## src/rtl/mux_4to1_arbiter_pkg.sv

```systemverilog
// Shared types and the round-robin pick function for the 4-to-1 mux arbiter.
package mux_arb_pkg;

    localparam int NUM_REQ = 4;
    localparam int SEL_W   = 2;

    typedef enum logic {
        IDLE  = 1'b0,
        GRANT = 1'b1
    } arb_state_t;

    typedef struct packed {
        logic             found;
        logic [SEL_W-1:0] idx;
    } pick_t;

    // First set request in the order ptr, ptr+1, ptr+2, ptr+3 (mod 4),
    // ignoring any requester flagged in excl.
    function automatic pick_t rr_pick(
        input logic [NUM_REQ-1:0] req,
        input logic [SEL_W-1:0]   ptr,
        input logic [NUM_REQ-1:0] excl
    );
        pick_t            res;
        logic [NUM_REQ-1:0] cand;
        logic [SEL_W-1:0] pos;
        res.found = 1'b0;
        res.idx   = '0;
        cand      = req & ~excl;
        // Walk from the far end so the closest-to-ptr hit is written last.
        for (int k = NUM_REQ - 1; k >= 0; k--) begin
            pos = ptr + SEL_W'(k);
            if (cand[pos]) begin
                res.found = 1'b1;
                res.idx   = pos;
            end
        end
        return res;
    endfunction

endpackage

```

## src/rtl/mux_4to1_arbiter_if.sv

```systemverilog
// Request/data/grant bundle between the requesters and the arbiter.
interface mux_4to1_arbiter_if;
    import mux_arb_pkg::*;

    logic [NUM_REQ-1:0] REQ;
    logic               A;
    logic               B;
    logic               C;
    logic               D;
    logic [NUM_REQ-1:0] GNT;
    logic               S0;
    logic               S1;
    logic               Y;
    logic               VALID;

    modport master (
        output REQ, A, B, C, D,
        input  GNT, S0, S1, Y, VALID
    );

    modport slave (
        input  REQ, A, B, C, D,
        output GNT, S0, S1, Y, VALID
    );

endinterface

```

## src/rtl/mux_4to1_arbiter_gate.sv

```systemverilog
// Plain 4-to-1 single-bit mux: {S1,S0} = 00 A, 01 B, 10 C, 11 D.
module mux_4to1_gate (
    input  logic A,
    input  logic B,
    input  logic C,
    input  logic D,
    input  logic S0,
    input  logic S1,
    output logic Y
);

    // Select one data bit by the two select lines.
    always_comb begin
        Y = 1'b0;
        case ({S1, S0})
            2'b00:   Y = A;
            2'b01:   Y = B;
            2'b10:   Y = C;
            default: Y = D;
        endcase
    end

endmodule

```

## src/rtl/mux_4to1_arbiter.sv

```systemverilog
// Round-robin arbiter owning the select lines of the shared 4-to-1 mux.
//
// state | meaning
// IDLE  | no grant; S1/S0 keep the last owner's index
// GRANT | exactly one GNT bit high, owner drives Y
module mux_4to1_arbiter
    import mux_arb_pkg::*;
#(
    parameter int MAX_HOLD = 4
) (
    input  logic                CLK,
    input  logic                RST,
    mux_4to1_arbiter_if.slave   bus
);

    localparam int HCNT_W = $clog2(MAX_HOLD + 1);

    arb_state_t         state;
    logic [SEL_W-1:0]   owner;
    logic [SEL_W-1:0]   ptr;
    logic [HCNT_W-1:0]  hcnt;
    logic [NUM_REQ-1:0] gnt;

    logic [NUM_REQ-1:0] owner_mask;
    pick_t              pick_any;
    pick_t              pick_other;
    logic               mux_y;
    logic               hold_full;

    // Candidate winners: any requester (from IDLE) or anyone but the owner.
    always_comb begin
        owner_mask = NUM_REQ'(1) << owner;
        pick_any   = rr_pick(bus.REQ, ptr, '0);
        pick_other = rr_pick(bus.REQ, ptr, owner_mask);
        hold_full  = (hcnt == HCNT_W'(MAX_HOLD));
    end

    // Arbiter FSM: grant, hand over, rotate on hold limit, or release.
    always_ff @(posedge CLK) begin
        if (RST) begin
            state <= IDLE;
            owner <= '0;
            ptr   <= '0;
            hcnt  <= '0;
            gnt   <= '0;
        end else begin
            case (state)
                IDLE: begin
                    if (pick_any.found) begin
                        state <= GRANT;
                        owner <= pick_any.idx;
                        ptr   <= pick_any.idx + SEL_W'(1);
                        hcnt  <= HCNT_W'(1);
                        gnt   <= NUM_REQ'(1) << pick_any.idx;
                    end
                end
                GRANT: begin
                    if ((!bus.REQ[owner] || hold_full) && pick_other.found) begin
                        owner <= pick_other.idx;
                        ptr   <= pick_other.idx + SEL_W'(1);
                        hcnt  <= HCNT_W'(1);
                        gnt   <= NUM_REQ'(1) << pick_other.idx;
                    end else if (!bus.REQ[owner]) begin
                        state <= IDLE;
                        gnt   <= '0;
                    end else if (!hold_full) begin
                        hcnt  <= hcnt + HCNT_W'(1);
                    end
                end
                default: begin
                    state <= IDLE;
                    gnt   <= '0;
                end
            endcase
        end
    end

    mux_4to1_gate u_mux (
        .A  (bus.A),
        .B  (bus.B),
        .C  (bus.C),
        .D  (bus.D),
        .S0 (owner[0]),
        .S1 (owner[1]),
        .Y  (mux_y)
    );

    // Outputs: selects straight from the owner register, data gated by VALID.
    assign bus.GNT   = gnt;
    assign bus.S0    = owner[0];
    assign bus.S1    = owner[1];
    assign bus.VALID = |gnt;
    assign bus.Y     = mux_y & (|gnt);

endmodule

```

## src/flat_wrapper.sv

```systemverilog
// flat-port wrapper written by rule: the top's interface ports become plain ports
module mux_4to1_arbiter_flat import mux_arb_pkg::*;
#(
    parameter int MAX_HOLD = 4
)
  (CLK, RST, bus_REQ, bus_A, bus_B, bus_C, bus_D, bus_GNT, bus_S0, bus_S1, bus_Y, bus_VALID);
  mux_4to1_arbiter_if bus_i ();
  input  logic CLK;
  input  logic RST;
  input wire logic [$bits(bus_i.REQ)-1:0] bus_REQ;
  input wire logic [$bits(bus_i.A)-1:0] bus_A;
  input wire logic [$bits(bus_i.B)-1:0] bus_B;
  input wire logic [$bits(bus_i.C)-1:0] bus_C;
  input wire logic [$bits(bus_i.D)-1:0] bus_D;
  output wire logic [$bits(bus_i.GNT)-1:0] bus_GNT;
  output wire logic [$bits(bus_i.S0)-1:0] bus_S0;
  output wire logic [$bits(bus_i.S1)-1:0] bus_S1;
  output wire logic [$bits(bus_i.Y)-1:0] bus_Y;
  output wire logic [$bits(bus_i.VALID)-1:0] bus_VALID;
  assign bus_i.REQ = bus_REQ;
  assign bus_i.A = bus_A;
  assign bus_i.B = bus_B;
  assign bus_i.C = bus_C;
  assign bus_i.D = bus_D;
  assign bus_GNT = bus_i.GNT;
  assign bus_S0 = bus_i.S0;
  assign bus_S1 = bus_i.S1;
  assign bus_Y = bus_i.Y;
  assign bus_VALID = bus_i.VALID;
  mux_4to1_arbiter #(.MAX_HOLD(MAX_HOLD)) u_core (.CLK(CLK), .RST(RST), .bus(bus_i));
endmodule
```

## config.mk

```make
export PLATFORM = asap7
export DESIGN_NAME = mux_4to1_arbiter_flat
export DESIGN_NICKNAME = d
export VERILOG_FILES = /design/src/rtl/mux_4to1_arbiter_pkg.sv /design/src/rtl/mux_4to1_arbiter_if.sv /design/src/rtl/mux_4to1_arbiter_gate.sv /design/src/rtl/mux_4to1_arbiter.sv /design/src/flat_wrapper.sv
export SDC_FILE = /design/constraint.sdc
export NUM_CORES = 1
export LEC_CHECK = 0
export BUFFER_PORTS_ARGS = -buffer_cell BUFx2_ASAP7_75t_R
export CORE_UTILIZATION = 40
export CORNER = BC
export CTS_CLUSTER_SIZE = 40
export DETAILED_ROUTE_END_ITERATION = 10
export SYNTH_ARGS = -nofsm -noshare
export SYNTH_HDL_FRONTEND = slang
export SYNTH_SLANG_ARGS = --single-unit
```

## constraint.sdc

```tcl
# times in ps, capacitances in fF
create_clock -name CLK -period 230 [get_ports CLK]
set_clock_uncertainty 15 [all_clocks]
set_input_delay 46 -clock CLK [delete_from_list [all_inputs] [get_ports CLK]]
set_output_delay 46 -clock CLK [all_outputs]
set_load 2 [all_outputs]
```

==> results of run 1 <==
-- metrics by stage --
stage	total power, µW	area, µm²	std cells	TNS, ps	setup slack [ps]
floorplan	703	16.8	143	-88.3	-21.5
global placement	896	21.6	233	-160	-21.7
detailed placement	905	21.6	233	-184	-24.4
CTS	1010	23.0	246	-171	-19.9
global route	1090	23.5	250	-239	-26.7
finish	1050	23.5	250	-171	-21.4
-- cell usage after synthesis (3+ instances only) --
cell type,n,area share
AO221x1,4,0.035
INVx1,14,0.037
AO21x1,7,0.037
OA211x2,10,0.070
AOI221x1,3,0.037
DFFHQNx1,12,0.21
AND2x2,11,0.057
NAND2x1,22,0.11
OR3x1,3,0.016
AOI21x1,4,0.028
AO32x1,3,0.021
OA21x2,6,0.037
BUFx2,3,0.013
BUFx6f,3,0.026
NOR2x1,6,0.031
-- routing by layer --
metal  wire, µm  share of wire  vias to the layer above  track usage
M1            -              -                      637            -
M2          142           0.35                      809        0.147
M3          222           0.55                       79        0.180
M4           26          0.064                       17       0.0150
M5           15          0.037                        0       0.0271
M6            0              0                        0            0
M7            0              0                        -            0
-- power breakdown --
group	leakage (µW)	switching, µW	total [µW]	internal [µW]
Sequential	0.00196	28.4	162	134
Combinational	0.0133	388	833	444
Clock	0.000217	29.1	57.1	28.0
Total	0.0155	446	1050	606
-- timing repair --
action,CTS,global route
pin swaps,8,8
endpoints found under the setup margin,12,12
gates cloned,0,0
gates resized for setup,7,4
setup buffers,9,4
-- layout make-up --
class,count,area (µm²),share of cell area
Multi-Input combinational cell,108,12.0,0.508
Timing Repair Buffer,64,5.60,0.238
Sequential cell,12,3.51,0.149
Tap cell,46,1.34,0.0570
Inverter,16,0.773,0.0329
Clock buffer,4,0.335,0.0143
-- logic make-up (layout without fill, tap and decap cells) --
kind of cell | Yosys count | in the layout
AOI/OAI and AO/OA | 50 | 50
xor gates and xnor gates | 2 | 2
buffers and inverters | 23 | 84
DFF | 12 | 12
and+or+nand+nor | 56 | 56
-- sequential cells by signal (all words and copies together), names as in the netlist --
| signal | flops |
|---|---|
| u_core.bus.GNT | 4 |
| u_core.hcnt | 3 |
| u_core.owner | 2 |
| u_core.ptr | 2 |
| u_core.state | 1 |
-- worst max path at each step --
stage                                            start                        endpoint  slack [ps]  cells after the start
after detailed placement    u_core.ptr[0]$_SDFFE_PP0P_    u_core.owner[0]$_SDFFE_PP0P_         -24                      8
final                     u_core.owner[0]$_SDFFE_PP0P_      u_core.ptr[0]$_SDFFE_PP0P_         -21                      9
after global placement      u_core.ptr[0]$_SDFFE_PP0P_    u_core.owner[0]$_SDFFE_PP0P_         -22                      8
after global routing        u_core.ptr[0]$_SDFFE_PP0P_  u_core.bus.GNT[3]$_SDFFE_PP0P_         -27                     10
after floorplan             u_core.ptr[0]$_SDFFE_PP0P_  u_core.bus.GNT[1]$_SDFFE_PP0P_         -22                      8
after CTS                   u_core.ptr[0]$_SDFFE_PP0P_  u_core.bus.GNT[3]$_SDFFE_PP0P_         -20                     10
-- worst max-delay path: cells and delay by family, from the launching register on --
family / cells / cell delay, ps
compound gates: 5 / 108
flops: 1 / 43
buf+inv: 2 / 32
xor+xnor: 1 / 30
simple gates: 1 / 13
==> flow_summary.json, run 1 <==
{
  "crit_type": "register to register",
  "viasPerCell": 6.17,
  "routed_wl_um": 406,
  "drt-initial-drc-count": 11,
  "initial_core_util": 0.420,
  "syn_area_per_cell_um2": 0.117,
  "synth.net_count": 153,
  "seq_area_frac_synth": 0.209,
  "die_width_um": 8.47,
  "required_ps": 239,
  "cts_root_buf": "BUFx2",
  "cts_tree": "built",
  "synthToLayoutAreaGrowth_pct": 40.4,
  "die_area_um2": 71.8,
  "finalMaxSlewViolations": 0,
  "cts_buffers": 3,
  "synth_compound_area_frac": 0.368,
  "clkLatencyLatePin_ps": 31,
  "synth_cells": 143,
  "crit_path_top_delay_cell": "DFFHQNx1",
  "yosysWarnings": 1,
  "power.density_nw_per_um2": 44700,
  "hold-worst-slack_ps": 18.4,
  "slew_headroom": 0.831,
  "ant_nets": 0,
  "rrSetupSlack_ps": -21,
  "rr_worst_depth": 9,
  "synth-adder-area-share": 0,
  "hold_start": "RST",
  "ios": 18,
  "clockBufferDepth": 2,
  "async_flop_share": 0,
  "num_rows": 23,
  "core_area_um2": 39.9,
  "vias": 1542,
  "rsz0062_at_grt": "yes",
  "grt_overflow_total": 0,
  "synth.distinct_cells": 40,
  "synthesis.area_um2": 16.8,
  "ir_worst_vdd_mv": 11.4,
  "worstReg2RegStart": "u_core.owner[0]$_SDFFE_PP0P_",
  "failed_checks": "negative setup slack",
  "gr-usage-all-layers": 0.0770,
  "wl_per_cell_um": 1.62,
  "layout_commonest_cell": "BUFx3",
  "hold_path_class": "primary input to register",
  "power.leakage_uw": 0.0155,
  "status": "finished with violations",
  "holdPathStages": 2,
  "synth_xor_area_frac": 0.0191,
  "io_buffers": 17,
  "cts_num_sinks": 12,
  "final.period_utilization": 1.09,
  "hold_viol": 0,
  "period_minus_slack_ps": 251,
  "fin_ws_ps": -21.4,
  "drive_above_1_share": 0.578,
  "final_util": 0.589,
  "setup_viol": 12,
  "dp_hpwl_um": 330,
  "drc_errors": 0,
  "grt_pass1_wl_um": 681,
  "synth_comb_area_leader": "compound AO/OA/AOI/OAI gates",
  "tightest_slew_ps": 54.0,
  "fmaxAchievable_mhz": 3980,
  "postCtsHoldBufs": 0,
  "fp.dieH_um": 8.47,
  "worstSetupEndpointType": "register",
  "fin_nets": 215,
  "yosys_most_used_dff": "DFFHQNx1",
  "htreeDepth": 1,
  "fillCellCount": 220,
  "cp.arrival_ps": 261,
  "gp_congestion": 0.485,
  "critPathMaxFanout": 5,
  "grt_max_degree": 10,
  "holdPathEnd": "u_core.owner[1]$_SDFFE_PP0P_",
  "cp-start-kind": "register",
  "ys_ff_latch": 12,
  "final_cell_mix": "BUFx3, NAND2x1, BUFx2",
  "first_global_vias": 1558,
  "critPathMaxStageDelay_ps": 43,
  "antenna_cells": 0,
  "crit_top_cell": "AO221x1",
  "firstDrtPassIters": 4,
  "crit_chain": "BUFx3, XNOR2x2, NAND2x2, AO221x1, AO221x1, AOI221x1, AO221x1, BUFx3, AOI21x1",
  "path_clk_slew_ps": 19,
  "synth-simple-area-share": 0.313,
  "r2r-end": "u_core.ptr[0]$_SDFFE_PP0P_",
  "drv_cap": 0
}
Power figures use the tool's default switching activity.
==> run 2: changes to the inputs <==
--- a/config.mk
+++ b/config.mk
@@ -10,6 +10,7 @@
 export CORNER = BC
 export CTS_CLUSTER_SIZE = 40
 export DETAILED_ROUTE_END_ITERATION = 10
+export PLACE_DENSITY = 0.74
 export SYNTH_ARGS = -nofsm -noshare
 export SYNTH_HDL_FRONTEND = slang
 export SYNTH_SLANG_ARGS = --single-unit
==> run 2 against run 1 <==
  * The run still ends with negative setup slack unresolved
  * Sequential cell count unchanged
  * Sequential share of layout area up 0.54 points
  * Global-route usage down 0.57 points
  * First-iteration DRC count up 140%
  * Register-to-register slack about the same
  * Cell count down 4.0%
  * Die area unchanged
  * Clock-buffer cell count unchanged
  * Combinational power down 6.7%
  * Setup slack better by 0.15 ps
  * Utilization down 2.0 points
  * Clock power down 1%
  * Critical endpoint is now u_core.ptr[1]$_SDFFE_PP0P_
==> flow_summary.json, run 2 (synthesized netlist as in run 1, its figures left out) <==
{
  "firstDrtPassIters": 2,
  "crit_end": "u_core.ptr[1]$_SDFFE_PP0P_",
  "gr-usage-all-layers": 0.0713,
  "cts_tree": "built",
  "wl_per_cell_um": 1.60,
  "cts_num_sinks": 12,
  "first_global_vias": 1527,
  "power.density_nw_per_um2": 44300,
  "rrSetupSlack_ps": -21,
  "wirelength_m2_um": 126,
  "drv_cap": 0,
  "layout_commonest_cell": "BUFx3",
  "final.period_utilization": 1.09,
  "ios": 18,
  "viasPerCell": 6.49,
  "finalMaxSlewViolations": 0,
  "crit_path_top_delay_cell": "DFFHQNx2",
  "ir_worst_vdd_mv": 11.8,
  "io_buffers": 17,
  "critPathMaxFanout": 7,
  "cts_root_buf": "BUFx2",
  "vias": 1557,
  "cp.arrival_ps": 266,
  "required_ps": 245,
  "crit_top_cell": "OA211x2",
  "failed_checks": "negative setup slack",
  "worstReg2RegStart": "u_core.ptr[0]$_SDFFE_PP0P_",
  "fin_nets": 205,
  "grt_overflow_total": 0,
  "finalSetupTns_ps": -184,
  "setup_viol": 12,
  "path_clk_slew_ps": 18,
  "hold-worst-slack_ps": 17.7,
  "clkLatencyLatePin_ps": 31,
  "critPathMaxStageDelay_ps": 55,
  "final_cell_mix": "BUFx3, NAND2x1, BUFx2",
  "worstSetupEndpointType": "register",
  "fp.dieH_um": 8.47,
  "power.leakage_uw": 0.0148,
  "drc_errors": 0,
  "slew_headroom": 0.802,
  "fin_cells": 240,
  "drt-initial-drc-count": 26,
  "ant_nets": 0,
  "r2r-end": "u_core.ptr[1]$_SDFFE_PP0P_",
  "largest_reg_flops": 4,
  "num_rows": 23,
  "wl_m4_um": 29,
  "initial_core_util": 0.420,
  "crit_chain": "BUFx6f, AND2x4, AO21x1, AO22x2, OR3x2, AO21x2, OA211x2, OA211x2",
  "die_width_um": 8.47,
  "grt_pass1_wl_um": 642,
  "cp-start-kind": "register",
  "cts_buffers": 3,
  "tightest_slew_ps": 63.4,
  "crit_type": "register to register",
  "final_util": 0.569,
  "dp_hpwl_um": 312,
  "routed_wl_um": 385,
  "fmaxAchievable_mhz": 3980,
  "hold_viol": 0,
  "period_minus_slack_ps": 251,
  "htreeDepth": 1,
  "grt_max_degree": 11,
  "status": "finished with violations",
  "core_area_um2": 39.9,
  "dp.cells": 229,
  "hold_path_class": "primary input to register",
  "rsz0062_at_grt": "yes",
  "critPathLaunch": "u_core.ptr[0]$_SDFFE_PP0P_",
  "drive_above_1_share": 0.552,
  "fin_ws_ps": -21.2,
  "wl_m3_um": 213,
  "clockBufferDepth": 2,
  "die_area_um2": 71.8,
  "rr_worst_depth": 8,
  "gp_congestion": 0.494,
  "antenna_cells": 0,
  "synthToLayoutAreaGrowth_pct": 35.5
}
run 2: worst max-delay path, delay by kind of cell, from the launching register on:
family | cells | cell delay [ps]
buf+inv | 1 | 21
compound gates | 5 | 112
simple gates | 2 | 44
flops | 1 | 55
run 2: metrics by stage:
step | cell area, µm² | worst slack [ps] | power [µW]
finish | 22.7 | -21.2 | 1010
floorplan | 16.8 | -21.5 | 703
global placement | 21.4 | -22.8 | 884
global route | 22.7 | -24.4 | 1040
CTS | 22.3 | -20.8 | 983
detailed placement | 21.4 | -25.7 | 895
run 2: per-layer routing:
metal / track usage / vias to the layer above / share of wire
M3: 0.167 / 91 / 0.55
M7: 0 / - / 0
M1: - / 617 / -
M6: 0 / 0 / 0
M5: 0.0227 / 0 / 0.039
M4: 0.0132 / 13 / 0.075
M2: 0.139 / 836 / 0.33
run 2: worst min path at each step:
| stage | from | endpoint | slack [ps] | cells after the start |
|---|---|---|---|---|
| after floorplan | u_core.bus.GNT[2]$_SDFFE_PP0P_ | u_core.bus.GNT[2]$_SDFFE_PP0P_ | 26 | 1 |
| after global placement | u_core.bus.GNT[3]$_SDFFE_PP0P_ | u_core.bus.GNT[3]$_SDFFE_PP0P_ | 27 | 1 |
| after detailed placement | u_core.bus.GNT[3]$_SDFFE_PP0P_ | u_core.bus.GNT[3]$_SDFFE_PP0P_ | 29 | 1 |
| after CTS | RST | u_core.owner[1]$_SDFFE_PP0P_ | 18 | 2 |
| after global routing | RST | u_core.owner[1]$_SDFFE_PP0P_ | 17 | 2 |
| final | RST | u_core.owner[1]$_SDFFE_PP0P_ | 18 | 2 |
run 2: what timing repair did:
| item | 4_1_cts | 5_1_grt |
|---|---|---|
| pin swaps | 6 | 11 |
| setup buffers | 5 | 2 |
| setup endpoints to repair | 11 | 12 |
| resized for setup | 6 | 5 |
| hold buffers | 0 | 0 |
run 2: area by class of cell:
class / count / area (µm²)
fill: 210 / 17.2
sequential: 12 / 3.51
inverter: 16 / 0.816
clock buffer: 4 / 0.335
multi-input combinational: 108 / 11.9
timing repair buffer: 54 / 4.75
tap: 46 / 1.34
run 2: power breakdown:
group,switching (µW),total [µW],internal (µW)
Combinational,369,777,408
Sequential,39.4,173,134
Clock,28.4,56.5,28.0
Total,437,1010,569
==> run 3: changes to the inputs <==
--- a/config.mk
+++ b/config.mk
@@ -6,11 +6,11 @@
 export NUM_CORES = 1
 export LEC_CHECK = 0
 export BUFFER_PORTS_ARGS = -buffer_cell BUFx2_ASAP7_75t_R
-export CORE_UTILIZATION = 40
+export CORE_UTILIZATION = 52
 export CORNER = BC
 export CTS_CLUSTER_SIZE = 40
 export DETAILED_ROUTE_END_ITERATION = 10
-export PLACE_DENSITY = 0.74
+export PLACE_DENSITY = 0.89
 export SYNTH_ARGS = -nofsm -noshare
 export SYNTH_HDL_FRONTEND = slang
 export SYNTH_SLANG_ARGS = --single-unit
==> run 3 against run 2 <==
  * The run still ends with negative setup slack unresolved
  * Clock power down 11%
  * Register-to-register slack barely moved
  * Via count shrank 0.26%
  * Final area fell by 2.6%
  * First-iteration DRC count rose to 2.8 times the previous value
  * Utilization rose by 16 points
  * Critical path type unchanged
  * Highest routed layer unchanged
==> flow_summary.json, run 3 (synthesized netlist as in run 1, its figures left out) <==
{
  "final.period_utilization": 1.09,
  "grt_overflow_total": 0,
  "num_rows": 20,
  "antenna_cells": 0,
  "path_clk_slew_ps": 18,
  "cts_buffers": 3,
  "hold_viol": 0,
  "p_comb_frac": 0.776,
  "worstReg2RegStart": "u_core.ptr[0]$_SDFFE_PP0P_",
  "drv_cap": 0,
  "tightest_slew_ps": 57.5,
  "worstSetupEndpointType": "register",
  "crit_type": "register to register",
  "viasPerCell": 6.69,
  "final_cell_mix": "BUFx3, NAND2x1, BUFx2",
  "ir_worst_vdd_mv": 22.1,
  "finalSetupTns_ps": -192,
  "switching_power_uw": 429,
  "ant_nets": 0,
  "clkLatencyLatePin_ps": 31,
  "fp.dieH_um": 7.68,
  "cp.arrival_ps": 253,
  "fin_nets": 203,
  "dp_hpwl_um": 315,
  "clockBufferDepth": 2,
  "hold_start": "RST",
  "rr_worst_depth": 9,
  "layout_commonest_cell": "BUFx3",
  "holdPathStages": 2,
  "setup_viol": 12,
  "drc_errors": 0,
  "slew_headroom": 0.820,
  "htreeDepth": 1,
  "vias": 1553,
  "power_frac_clock": 0.051,
  "rsz0062_at_grt": "yes",
  "dp.cells": 223,
  "dp_slack_ps": -25.3,
  "sequentialPowerShare": 0.174,
  "critPathMaxFanout": 6,
  "fin_cells": 232,
  "die_width_um": 7.68,
  "period_minus_slack_ps": 250,
  "cellInternalPower_uw": 556,
  "first_global_vias": 1529,
  "cts_tree": "built",
  "power.leakage_uw": 0.0143,
  "required_ps": 232,
  "cts_num_sinks": 12,
  "gp_congestion": 0.541,
  "switching_share": 0.435,
  "ios": 18,
  "r2r-end": "u_core.bus.GNT[2]$_SDFFE_PP0P_",
  "core_area_um2": 30.3,
  "rrSetupSlack_ps": -20,
  "grt_max_degree": 10,
  "drt-initial-drc-count": 73,
  "cp-start-kind": "register",
  "final_util": 0.729,
  "status": "finished with violations",
  "power_uw": 985,
  "firstDrtPassIters": 2,
  "fin_ws_ps": -20.3,
  "fmaxAchievable_mhz": 4000,
  "initial_core_util": 0.552,
  "die_area_um2": 58.9,
  "gr-usage-all-layers": 0.0860,
  "routed_wl_um": 402,
  "hold_path_class": "primary input to register",
  "finalMaxSlewViolations": 0,
  "cts_root_buf": "BUFx2",
  "grt_pass1_wl_um": 656,
  "power.density_nw_per_um2": 44600,
  "wl_per_cell_um": 1.73,
  "failed_checks": "negative setup slack",
  "synthToLayoutAreaGrowth_pct": 32.0,
  "largest_reg_flops": 4,
  "drive_above_1_share": 0.526,
  "io_buffers": 17,
  "holdPathEnd": "u_core.owner[1]$_SDFFE_PP0P_"
}
[run 3: repair_timing]
| action | in CTS | in global routing |
|---|---|---|
| pin swaps | 2 | 5 |
| endpoints found under the setup margin | 12 | 12 |
| setup buffers | 4 | 1 |
| hold endpoints to repair | 0 | 0 |
| hold buffers | 0 | 0 |
| resized for setup | 4 | 2 |
| cloned | 0 | 0 |
[run 3: worst max-delay path: stages (launching register included)]
cell and delay (ps):
DFFHQNx2 54, BUFx3 20, INVx2 8, AO21x1 21, BUFx3 16, AO32x1 22
AO21x1 18, AO22x1 24, OR3x1 23, AOI221x1 13
[run 3: worst max path at each step]
stage,slack (ps),end,startpoint,cells past startpoint
6_report,-20,u_core.bus.GNT[2]$_SDFFE_PP0P_,u_core.ptr[0]$_SDFFE_PP0P_,9
5_1_grt,-26,u_core.ptr[0]$_SDFFE_PP0P_,u_core.owner[0]$_SDFFE_PP0P_,9
4_1_cts,-16,u_core.ptr[0]$_SDFFE_PP0P_,u_core.owner[0]$_SDFFE_PP0P_,9
3_5_place_dp,-25,u_core.owner[0]$_SDFFE_PP0P_,u_core.ptr[0]$_SDFFE_PP0P_,8
3_3_place_gp,-20,u_core.ptr[1]$_SDFFE_PP0P_,u_core.ptr[0]$_SDFFE_PP0P_,7
2_1_floorplan,-22,u_core.bus.GNT[1]$_SDFFE_PP0P_,u_core.ptr[0]$_SDFFE_PP0P_,8
[run 3: area by class of cell]
class                           count  area [µm²]
Clock buffer                        4       0.292
Fill cell                         152        8.21
Tap cell                           40        1.17
Inverter                           16       0.773
Timing Repair Buffer               52        4.58
Multi-Input combinational cell    108        11.8
Sequential cell                    12        3.51
[run 3: stage by stage]
step                hold slack (ps)  area [µm²]
finish                         17.0        22.1
global route                   18.0        22.1
CTS                            17.9        21.9
detailed placement             28.1        21.2
global placement               27.4        21.2
floorplan                      25.7        16.8
[run 3: per-layer routing]
layer,up-vias,routed length [µm],global-route usage
M6,0,0,0
M4,13,29,0.00989
M3,102,223,0.208
M7,-,0,0
M1,613,-,-
M2,825,134,0.163
M5,0,14,0.0289
[run 3: power by group through the flow]
stage               Clock [µW]  Sequential (µW)  Combinational (µW)
floorplan                    0              158                 545
global placement             0              175                 702
detailed placement           0              175                 718
CTS                       49.3              170                 749
global route              51.6              173                 791
finish                    50.2              171                 764
